`src/rtl/raster_pkg.sv`:
```
// Shared constants, word-0 field layout and read-FSM state type for the
// triangle broadcast path.
package raster_pkg;
   localparam int PKT_WORDS       = 10;
   localparam int IDX_W           = 4;
   localparam logic [IDX_W-1:0] LAST_IDX = IDX_W'(PKT_WORDS - 1);
   localparam int END_Y_THRESHOLD = 31;

   localparam int Y_START_LSB = 0;
   localparam int Y_START_W   = 6;
   localparam int Y_END_LSB   = 6;
   localparam int Y_END_W     = 6;

   typedef enum logic [1:0] {
      RD_IDLE  = 2'd0,
      RD_BURST = 2'd1,
      RD_GAP   = 2'd2
   } rd_state_t;

   function automatic logic is_end_tri(input logic [Y_START_W-1:0] y_start);
      return y_start >= Y_START_W'(END_Y_THRESHOLD);
   endfunction
endpackage

```
`src/rtl/tri_pkt_buffer.sv`:
```
// One triangle packet store: PKT_WORDS x LWIDTH words, a write index and a
// full flag that holds the packet until the reader releases it.
module tri_pkt_buffer
   import raster_pkg::*;
#(
   parameter int LWIDTH = 32
) (
   input  logic                 clk,
   input  logic                 reset,
   input  logic                 wr_en,
   input  logic                 wr_abort,
   input  logic                 wr_commit,
   input  logic [LWIDTH-1:0]    wr_data,
   input  logic                 free,
   input  logic [IDX_W-1:0]     rd_idx,
   output logic [IDX_W-1:0]     wr_idx,
   output logic                 full,
   output logic [LWIDTH-1:0]    rd_data,
   output logic [Y_START_W-1:0] y_start
);
   logic [LWIDTH-1:0] mem [PKT_WORDS];

   always_ff @(posedge clk) begin
      if (reset) begin
         wr_idx <= '0;
         full   <= 1'b0;
      end else begin
         if (free) full <= 1'b0;
         if (wr_abort) begin
            wr_idx <= '0;
         end else if (wr_en) begin
            if (wr_idx == LAST_IDX) begin
               wr_idx <= '0;
               if (wr_commit) full <= 1'b1;
            end else begin
               wr_idx <= wr_idx + IDX_W'(1);
            end
         end
      end
   end

   // Contents are not reset; the full flag alone says whether they are valid.
   always_ff @(posedge clk) begin
      if (wr_en && !wr_abort) mem[wr_idx] <= wr_data;
   end

   assign rd_data = mem[rd_idx];
   assign y_start = mem[0][Y_START_LSB +: Y_START_W];
endmodule

```
`src/rtl/tri_broadcast.sv`:
```
// Ping-pong triangle packet buffer feeding one broadcast bus to all raster cores.
// Define TRI_TLAST_CHECK_EN to check s_last framing and report err_len.
//
// state    | meaning
// RD_IDLE  | waiting for a full read buffer and every core ready
// RD_BURST | presenting words 0..9 of the read buffer, one per cycle
// RD_GAP   | one quiet cycle; read buffer already freed, pointer toggles
module tri_broadcast
   import raster_pkg::*;
#(
   parameter int NUM_CORES = 32,
   parameter int LWIDTH    = 32
) (
   input  logic                 clk,
   input  logic                 reset,
   input  logic                 s_valid,
   output logic                 s_ready,
   input  logic [LWIDTH-1:0]    s_data,
   input  logic                 s_last,
   input  logic [NUM_CORES-1:0] core_ready,
   output logic                 bcast_handshake,
   output logic [LWIDTH-1:0]    bcast_data,
   output logic                 frame_done,
   output logic                 err_len
);
   rd_state_t            state, state_nxt;
   logic                 wr_sel, rd_sel, end_tri;
   logic                 accept, wr_en, wr_abort, wr_commit, wr_done, burst_last;
   logic [1:0]           full;
   logic [IDX_W-1:0]     rd_cnt, cur_idx;
   logic [IDX_W-1:0]     wr_idx_b  [2];
   logic [LWIDTH-1:0]    rd_data_b [2];
   logic [Y_START_W-1:0] y_start_b [2];

   assign s_ready = !full[wr_sel];
   assign accept  = s_valid && s_ready;
   assign cur_idx = wr_idx_b[wr_sel];

`ifdef TRI_TLAST_CHECK_EN
   logic dropping, err_q, early, missing;

   assign early     = accept && !dropping && s_last && (cur_idx != LAST_IDX);
   assign missing   = accept && !dropping && !s_last && (cur_idx == LAST_IDX);
   assign wr_en     = accept && !dropping;
   assign wr_abort  = early;
   assign wr_commit = s_last;
   assign err_len   = err_q;

   // After a missing s_last, swallow words up to and including the next s_last.
   always_ff @(posedge clk) begin
      if (reset) begin
         dropping <= 1'b0;
         err_q    <= 1'b0;
      end else begin
         if (accept && dropping && s_last) dropping <= 1'b0;
         else if (missing)                 dropping <= 1'b1;
         if (early || missing) err_q <= 1'b1;
      end
   end
`else
   logic unused_last;

   assign unused_last = s_last;
   assign wr_en       = accept;
   assign wr_abort    = 1'b0;
   assign wr_commit   = 1'b1;
   assign err_len     = 1'b0;
`endif

   assign wr_done    = wr_en && !wr_abort && wr_commit && (cur_idx == LAST_IDX);
   assign burst_last = (state == RD_BURST) && (rd_cnt == LAST_IDX);

   for (genvar i = 0; i < 2; i++) begin : g_buf
      tri_pkt_buffer #(.LWIDTH(LWIDTH)) u_buf (
         .clk       (clk),
         .reset     (reset),
         .wr_en     (wr_en && (wr_sel == 1'(i))),
         .wr_abort  (wr_abort && (wr_sel == 1'(i))),
         .wr_commit (wr_commit),
         .wr_data   (s_data),
         .free      (burst_last && (rd_sel == 1'(i))),
         .rd_idx    (rd_cnt),
         .wr_idx    (wr_idx_b[i]),
         .full      (full[i]),
         .rd_data   (rd_data_b[i]),
         .y_start   (y_start_b[i])
      );
   end

   always_ff @(posedge clk) begin
      if (reset) begin
         state   <= RD_IDLE;
         rd_cnt  <= '0;
         wr_sel  <= 1'b0;
         rd_sel  <= 1'b0;
         end_tri <= 1'b0;
      end else begin
         state <= state_nxt;
         if (wr_done) wr_sel <= !wr_sel;
         if (burst_last)             rd_cnt <= '0;
         else if (state == RD_BURST) rd_cnt <= rd_cnt + IDX_W'(1);
         if (state == RD_IDLE && state_nxt == RD_BURST)
            end_tri <= is_end_tri(y_start_b[rd_sel]);
         if (state == RD_GAP) rd_sel <= !rd_sel;
      end
   end

   // A packet completing this cycle into the idle read buffer starts the burst
   // on the same edge, so word 0 follows the last input word immediately.
   always_comb begin
      state_nxt       = state;
      bcast_handshake = 1'b0;
      bcast_data      = '0;
      frame_done      = 1'b0;
      case (state)
         RD_IDLE: begin
            if ((full[rd_sel] || (wr_done && (wr_sel == rd_sel))) && (&core_ready))
               state_nxt = RD_BURST;
         end
         RD_BURST: begin
            bcast_handshake = 1'b1;
            bcast_data      = rd_data_b[rd_sel];
            if (rd_cnt == LAST_IDX) state_nxt = RD_GAP;
         end
         RD_GAP: begin
            frame_done = end_tri;
            state_nxt  = RD_IDLE;
         end
         default: state_nxt = RD_IDLE;
      endcase
   end
endmodule

```
`config.mk`:
```
export PLATFORM = asap7
export DESIGN_NAME = tri_broadcast
export DESIGN_NICKNAME = d
export VERILOG_FILES = /design/src/rtl/raster_pkg.sv /design/src/rtl/tri_pkt_buffer.sv /design/src/rtl/tri_broadcast.sv
export SDC_FILE = /design/constraint.sdc
export NUM_CORES = 1
export LEC_CHECK = 0
export BUFFER_PORTS_ARGS = -buffer_cell BUFx2_ASAP7_75t_R
export CAP_MARGIN = 25
export CORE_UTILIZATION = 35
export CORNER = TC
export DETAILED_ROUTE_END_ITERATION = 16
export SYNTH_ARGS = -nofsm -noshare
export SYNTH_HDL_FRONTEND = slang
export SYNTH_SLANG_ARGS = --single-unit
```
`constraint.sdc`:
```
# times in ps, capacitances in fF
create_clock -name clk -period 460 [get_ports clk]
set_clock_uncertainty 5 [all_clocks]
set_input_delay 46 -clock clk [delete_from_list [all_inputs] [get_ports clk]]
set_output_delay 46 -clock clk [all_outputs]
set_load 10 [all_outputs]
```
=== Yosys cells after proc, flatten, opt, wreduce, memory -nomap -nowiden ===
Memories as Yosys holds them, arrays and structs flattened. A register that Yosys moved wholly into a read port is not among the register bits.
Index checks and enable logic that the tools add are counted.

* Flip-flop bits (word level): 19
* Bits in writable memories: 640
* Input bits: 68
* Output and inout port bits: 36
* Word-level logic and storage cells: 83
* Memories kept: 2

{| class="wikitable"
|+ Memory list
! name !! depth !! bits a word !! read ports !! clocked after memory_dff !! write ports !! RTL line !! text
|-
| g_buf[0].u_buf.mem || 10 || 32 || 2 || 1 || 1 || tri_pkt_buffer.sv:21 || <nowiki>logic [LWIDTH-1:0] mem [PKT_WORDS];</nowiki>
|-
| g_buf[1].u_buf.mem || 10 || 32 || 2 || 1 || 1 || tri_pkt_buffer.sv:21 ||
|}

* Add/subtract/negate cells: 3
* Magnitude comparators: 5
* Equal/unequal tests: 8
* Muxes and demuxes: 35
* Bitwise operators: 4
* Reductions and logical operators: 17

{| class="wikitable"
|+ Operators with widths
! cell !! number
|-
| 2-to-1 mux 32 bit || 4
|-
| 2-to-1 mux 4 bit || 9
|-
| AND reduction 32 bit || 1
|-
| 2-to-1 mux 6 bit || 3
|-
| equality test 4 bit, second input constant || 4
|-
| 2-to-1 mux 1 bit || 16
|-
| adder 4 x 1 -> 4 bit, second input constant || 3
|-
| logical AND 1 bit || 10
|-
| greater-or-equal comparator 6 x 5 -> 1 bit, second input constant || 1
|-
| equality test 2 x 1 -> 1 bit, second input constant || 2
|-
| greater-or-equal comparator 2 bit, second input constant || 2
|-
| < comparator 1 x 2 -> 1 bit, second input constant || 2
|-
| 2-to-1 mux 2 bit || 2
|-
| NOT 1 -> 2 bit || 2
|-
| case mux 2 bit (2 select lines) || 1
|-
| logical NOT 1 bit || 3
|-
| equality test 2 bit, second input constant || 1
|-
| logical NOT 2 bit || 1
|-
| NOT 1 bit || 2
|-
| OR reduction 2 bit || 1
|-
| equality test 1 bit || 1
|-
| logical OR 1 bit || 1
|}

=== Longest topological paths before layout ===
Gate-level depths: netlist of run 1.

* Depth in word-level cells: 13
* Mapped depth: 8
* Depth with buffers taken out: 6

=== By module ===
From an unflattened synthesis of run 1, not the netlist that was laid out.

* Cell total of the unflattened synthesis: 3600
* Area, all modules: 468.018 um2

{| class="wikitable"
|+ By module, submodules not included
! module !! instances !! cells an instance !! area each (um2) !! seq. area each (um2)
|-
| tri_pkt_buffer || 2 || 1705 || 224.649 || 94.770
|-
| tri_broadcast || 1 || 190 || 18.721 || 2.624
|}

=== Worst setup path before layout of run 1 ===
OpenSTA, ideal clock, no wires.

* Path type: register -> output
* Start point: register with a tool-made name
* End point: output bcast_data[26]
* Arrival time: 279.3 ps
* Data required time: 409.0 ps
* Setup slack: 129.7 ps
* Cell stages (with the launch flop): 8
* Buffers on the path: 3
* Path through: DFFHQNx1 -> BUFx6f -> BUFx6f -> BUFx3 -> OA211x2 -> AO21x1 -> AO32x1 -> AO21x1

{| class="wikitable"
|+ RTL lines
! element !! RTL line !! text
|-
| to (decl) || tri_broadcast.sv:22 || <nowiki>output logic [LWIDTH-1:0] bcast_data,</nowiki>
|}

==> flow_metrics.tcl, run 1 <==
set metrics [dict create \
    yosysWarnings 1 \
    die_area_um2 1436 \
    rsz0062_at_grt "yes" \
    slowest_delay_ps 82 \
    synth_common_cells "AO21x1 (752), DFFHQNx1 (663), NOR2x1 (615)" \
    status "finished with violations" \
    cts_buffers 38 \
    drtAntennaViolNets 0 \
    ys_seq_area_share_pct 42.88 \
    synth_seq_cells 663 \
    drv_slew 0 \
    netlist_top_cells_area "DFFHQNx1 (43%), AO21x1 (15%), NOR2x1 (12%)" \
    dpl.hpwl_mm 5.645 \
    internal_power_uw 3077 \
    tightest_slew_ps 195.6 \
    cp.required_ps 409 \
    critPathMaxFanout 16 \
    min_period_ps 479.8 \
    pwr-share-comb_pct 14.3 \
    pwr-share-clk_pct 32.3 \
    clock-sinks 663 \
    die_h_um 37.89 \
    area_growth_pct 5.927 \
    end_kind "primary output" \
    io_pins 104 \
    antenna_cells 0 \
    path_delay_family "compound AO/OA/AOI/OAI gates" \
    syn_avg_cell_area_um2 0.1277 \
    clockBufferDepth 3 \
    htreeDepth 2 \
    yosysTopAreaCell "DFFHQNx1" \
    timing.fmax_mhz 2084 \
    finalPower_uw 4027 \
    grt_max_degree 65 \
    initial_core_util_pct 35.28 \
    cts_root_buffer "BUFx8" \
    vias 29957 \
    port_buffers 101 \
    drc 0 \
    synthArstFlopShare_pct 0 \
    grt_usage_pct 8.741 \
    firstDrtPassIters 4 \
    wl_m3_mm 5.397 \
    synth_cell_types 33 \
    finalNetCount 3558 \
    viasPerCell 7.783 \
    period_share_pct 104.3 \
    syn_area_um2 450.9 \
    grt_overflow_total 0 \
    report.final.setup_viol 32 \
    hold_violations 0 \
    cp_num_buf_inv 3 \
    fp-row-count 132 \
    p_per_area_nw_per_um2 8433 \
    power.switching_uw 949.5 \
    die_x_um 37.89 \
    grt_pass1_wl_mm 15.63 \
    critPathLaunchType "flop" \
    slew_headroom_pct 38.86 \
    cp.arrival_ps 429 \
    drive_gt1_share_pct 25.41 \
    crit_chain "BUFx12f, BUFx4f, OA211x2, OA21x2, AO21x1, AO21x1, BUFx4f" \
    leakage_uw 0.5039 \
    drt_wl_total_mm 10.82 \
    clk_latency_ps 98 \
    grt_pass1_vias 26032 \
    fin_ws_ps -19.85 \
    syn_nets 3598 \
    wl_m2_mm 4.527 \
    crit_type "reg -> out" \
    crit_slowest_cell "DFFHQNx3" \
    min_path_type "in -> reg" \
    synth_flop_cell "DFFHQNx1" \
    cts_tree "built" \
    syn_inst 3530 \
    p_seq_share_pct 53.4 \
    drv_cap 0 \
    first_iter_violations 787 \
    switching_share_pct 23.58 \
    path_clk_slew_ps 17 \
    final_area_um2 477.6 \
    synth_most_common_cell "AO21x1" \
    core_area_um2 1278 \
    violations "setup timing" \
    dr_wl_m4_um 711 \
    routedWlPerCell_um 2.811 \
    synth_top_area_share_pct 42.88 \
    vdd_ir_drop_max_mv 3.194 \
    place.gp.congestion 0.5377 \
    placed_area_um2 446.6 \
]
[per-layer routing]
metal	GRT usage [%]	share of wire, %	up-vias
M1	-	-	11641
M2	21.16	42	16872
M3	18.53	50	1284
M4	1.326	6.6	160
M5	1.191	1.7	0
M6	0	0	0
M7	0	0	-
[power by group through the flow]
stage / clock network, µW / logic [µW] / registers, µW
global placement: 0 / 559 / 2200
floorplan: 0 / 535 / 2190
global route: 1360 / 605 / 2160
CTS: 1320 / 576 / 2150
finish: 1300 / 577 / 2150
detailed placement: 0 / 562 / 2200
[stage by stage]
| step | util (%) | hold slack [ps] | std cells | TNS, ps | worst slack (ps) |
|---|---|---|---|---|---|
| finish | 37.37 | 7.942 | 3849 | -364.1 | -19.85 |
| global route | 37.37 | 0.8902 | 3849 | -841.9 | -30.38 |
| CTS | 37.27 | 0.4097 | 3841 | -414.8 | -17.79 |
| detailed placement | 34.94 | 60.10 | 3699 | 0 | 57.81 |
| global placement | 34.94 | 59.88 | 3699 | 0 | 54.00 |
| floorplan | - | 58.64 | 3530 | 0 | 129.7 |
[kinds of logic (layout without fill, tap and decap cells)]
logic type / count (synthesis) / in the layout / share of synthesized area, %
AOI/OAI and AO/OA: 1267 / 1267 / 27.30
xor gates and xnor gates: 7 / 7 / 0.2490
buffers and inverters: 529 / 517 / 8.747
DFF: 663 / 663 / 42.88
other: 1 / 1 / 0.009701
and+or+nand+nor: 1063 / 1063 / 20.82
[area by class of cell]
class                           instances  area (µm²)
Sequential cell                       663       193.4
Tap cell                              331       9.652
Clock inverter                          5      0.5103
Timing Repair inverter                  2      0.2624
Inverter                              189       8.777
Fill cell                            5966       800.3
Timing Repair Buffer                  258       30.91
Tie cell                                1     0.04374
Clock buffer                           63       15.34
Multi-Input combinational cell       2337       218.7
[sequential cells by signal, indices dropped and copies added, names as in the netlist, named ones only]
register / count
end_tri: 1
rd_sel: 1
wr_sel: 1
rd_cnt: 4
g_buf.u_buf.mem: 640
state: 2
g_buf.u_buf.full: 2
g_buf.u_buf.wr_idx: 8
[final timing paths]
path	startpoint	to	slack [ps]	cells after the start
setup / recovery	flop	bcast_data[19]	-20	7
hold / removal	s_data[27]	g_buf[1].u_buf.mem[3][27]$_DFFE_PP_	8	3
setup reg to reg	wr_sel$_SDFFE_PP0P_	g_buf[1].u_buf.mem[9][9]$_DFFE_PP_	104	7
hold reg to reg	g_buf[1].u_buf.mem[9][24]$_DFFE_PP_	g_buf[1].u_buf.mem[9][24]$_DFFE_PP_	60	2
[worst register-to-register path: cells and delay by family (launching register included)]
family          cells  stage delay, ps
flops               1              68
simple gates        2              73
compound gates      1              49
buf+inv             4             144
[cell usage in the layout (no fill, tap or decap), types with 12 or more instances in the layout]
master and instances:
AO21x1 746, BUFx4f 29, OR2x2 66, BUFx3 43
BUFx12f 17, INVx1 184, OR3x1 20, BUFx6f 56
DFFHQNx1 659, BUFx16f 43, OAI21x1 111, OA211x2 170
NAND2x1 174, BUFx2 109, AO21x2 119, AND3x1 51
AND4x1 12, AO32x1 32, AND2x2 100, NOR2x1 615
OA21x2 81, BUFx10 12
[repair_timing]
| action | 4_1_cts | 5_1_grt |
|---|---|---|
| hold buffers | 36 | 0 |
| pin swaps | 25 | 0 |
| gates cloned | 23 | 7 |
| resized for setup | 184 | 16 |
| setup buffers | 15 | 1 |
| setup endpoints to repair | 32 | 32 |
| endpoints found under the hold margin | 621 | 0 |
Power figures use the tool's default switching activity.
==> inputs of run 2 (changes only) <==
--- a/config.mk
+++ b/config.mk
@@ -5,11 +5,12 @@
 export SDC_FILE = /design/constraint.sdc
 export NUM_CORES = 1
 export LEC_CHECK = 0
-export BUFFER_PORTS_ARGS = -buffer_cell BUFx2_ASAP7_75t_R
+export BUFFER_PORTS_ARGS = -buffer_cell BUFx4_ASAP7_75t_R
 export CAP_MARGIN = 25
-export CORE_UTILIZATION = 35
+export CORE_UTILIZATION = 50
 export CORNER = TC
 export DETAILED_ROUTE_END_ITERATION = 16
+export PLACE_DENSITY = 0.69
 export SYNTH_ARGS = -nofsm -noshare
 export SYNTH_HDL_FRONTEND = slang
 export SYNTH_SLANG_ARGS = --single-unit
==> run 2 against run 1 <==
Net effect: global-route usage up 2.4 points; total power up 0.50%; the flow still finishes with violations (setup timing); critical path type unchanged; sequential power about the same.
==> flow_metrics.tcl, run 2 (synthesis gave the netlist of run 1 again) <==
set metrics [dict create \
    drive_gt1_share_pct 25.79 \
    cp.required_ps 409 \
    wl_m3_mm 4.900 \
    drc 0 \
    leakage_uw 0.5178 \
    io_pins 104 \
    htreeDepth 2 \
    path_clk_slew_ps 25 \
    min_period_ps 477.8 \
    crit_type "reg -> out" \
    drv_cap 0 \
    core_area_um2 890.1 \
    firstDrtPassIters 4 \
    clk_latency_ps 97 \
    p_per_area_nw_per_um2 8399 \
    wl_m2_mm 4.023 \
    die_h_um 32.03 \
    area_growth_pct 6.885 \
    fin_ws_ps -17.79 \
    min_path_type "in -> reg" \
    slew_headroom_pct 43.37 \
    switching_share_pct 23.63 \
    final_cell_mix "AO21x1 (744), DFFHQNx1 (660), NOR2x1 (615)" \
    placed_area_um2 448.9 \
    numPlacedInstances 3651 \
    grt_pass1_vias 25663 \
    pwr-share-clk_pct 32.3 \
    drtAntennaViolNets 0 \
    period_share_pct 103.9 \
    first_iter_violations 733 \
    cp.arrival_ps 427 \
    final_common_cell "AO21x1" \
    port_buffers 101 \
    viasPerCell 7.876 \
    grt_usage_pct 11.10 \
    final_area_um2 481.9 \
    clockBufferDepth 3 \
    routedWlPerCell_um 2.641 \
    drt_wl_total_mm 10.06 \
    die_x_um 32.03 \
    tightest_slew_ps 181.2 \
    cts_tree "built" \
    nFillCells 4595 \
    clock-sinks 663 \
    grt_overflow_total 0 \
    grt_max_degree 85 \
    initial_core_util_pct 50.65 \
    grt_pass1_wl_mm 14.54 \
    fin_setup_tns_ps -238.8 \
    vias 29998 \
    largest_reg_flops 640 \
    power.switching_uw 956.4 \
    dpl.hpwl_mm 5.345 \
    multi_input_area_um2 219.7 \
    cts_root_buffer "BUFx8" \
    place.gp.congestion 0.5413 \
    hold_violations 0 \
    dr_wl_m4_um 972 \
    cts_buffers 36 \
    seq_area_um2 193.4 \
    end_kind "primary output" \
    regMostFlops "g_buf.u_buf.mem" \
    pwr-share-comb_pct 14.6 \
    antenna_cells 0 \
    finalNetCount 3573 \
    die_area_um2 1026 \
    fp-row-count 110 \
    fin_cells 3809 \
    report.final.setup_viol 28 \
    status "finished with violations" \
    timing.fmax_mhz 2093 \
    drv_slew 0 \
    reg_top3 "g_buf.u_buf.mem x640, g_buf.u_buf.wr_idx x8, rd_cnt x4" \
    p_seq_share_pct 53.1 \
    internal_power_uw 3091 \
    vdd_ir_drop_max_mv 3.162 \
    critPathMaxFanout 9 \
    critPathLaunchType "flop" \
    preCtsSetupSlack_ps 59.44 \
    violations "setup timing" \
    rsz0062_at_grt "yes" \
]
==> run 2: changes by cell type in the layout (fill, tap and decap cells not counted), moves of 3 or more <==
| cell | change |
|---|---|
| BUFx4 | +72 |
| BUFx2 | -65 |
| AND2x2 | -17 |
| AND2x4 | +17 |
| BUFx4f | -16 |
| BUFx6f | +12 |
| BUFx12f | +5 |
| INVx5 | +5 |
| BUFx10 | -4 |
| BUFx24 | +4 |
| BUFx3 | +4 |
| INVx3 | +3 |
| INVx8 | -3 |
==> run 2: layer usage <==
layer	track usage (%)	vias to the layer above	part of all wire, %
M3	22.96	1597	49
M6	0	0	0
M4	1.762	173	9.7
M5	1.373	0	1.6
M2	27.68	16557	40
M1	-	11671	-
M7	0	-	0
==> run 2: through the flow <==
step / hold WS, ps / total power (µW) / utilization (%)
final: 3.792 / 4048 / 54.14
after global routing: 1.321 / 4134 / 54.14
after CTS: 0.1478 / 4052 / 53.62
after detailed placement: 59.84 / 2774 / 50.43
after global placement: 59.79 / 2770 / 50.43
after floorplan: 58.64 / 2728 / -
==> run 2: path summary, 6_finish.rpt <==
check                                     startpoint                             endpoint  slack [ps]  depth (start not counted)
setup reg to reg                 wr_sel$_SDFFE_PP0P_  g_buf[1].u_buf.mem[2][15]$_DFFE_PP_          88                          7
hold reg to reg   g_buf[1].u_buf.mem[9][6]$_DFFE_PP_   g_buf[1].u_buf.mem[9][6]$_DFFE_PP_          60                          2
setup / recovery                                flop                       bcast_data[16]         -18                         10
hold / removal                            s_data[27]  g_buf[0].u_buf.mem[0][27]$_DFFE_PP_           4                          3
==> run 2: cell type report <==
cell class / count / share of cell area (%)
multi-input combinational: 2337 / 45.59
tap: 276 / 1.670
clock buffer: 55 / 3.080
clock inverter: 11 / 0.2632
timing repair buffer: 277 / 7.476
inverter: 189 / 1.776
tie: 1 / 0.009076
sequential: 663 / 40.14
==> run 2: timing repair <==
item	in CTS	in global routing
pin swaps	17	14
cloned	16	15
endpoints found under the setup margin	32	32
hold buffers	40	0
gates resized for setup	163	23
endpoints found under the hold margin	633	0
setup buffers	11	11
==> run 2: power by group through the flow <==
stage | sequential (µW) | clock [µW] | combinational [µW]
6_report | 2150 | 1310 | 592
5_1_grt | 2160 | 1360 | 620
4_1_cts | 2150 | 1310 | 590
3_5_place_dp | 2200 | 0 | 569
3_3_place_gp | 2200 | 0 | 565
2_1_floorplan | 2190 | 0 | 535
==> run 2: critical path: stages, from the launching register on <==
cell      delay [ps]
DFFHQNx3          80
BUFx12f           29
BUFx12f           24
BUFx12f           26
AND2x4            18
AO21x1            21
OA21x2            25
OAI21x1            8
AO32x1            30
AO21x1            26
BUFx6f            26
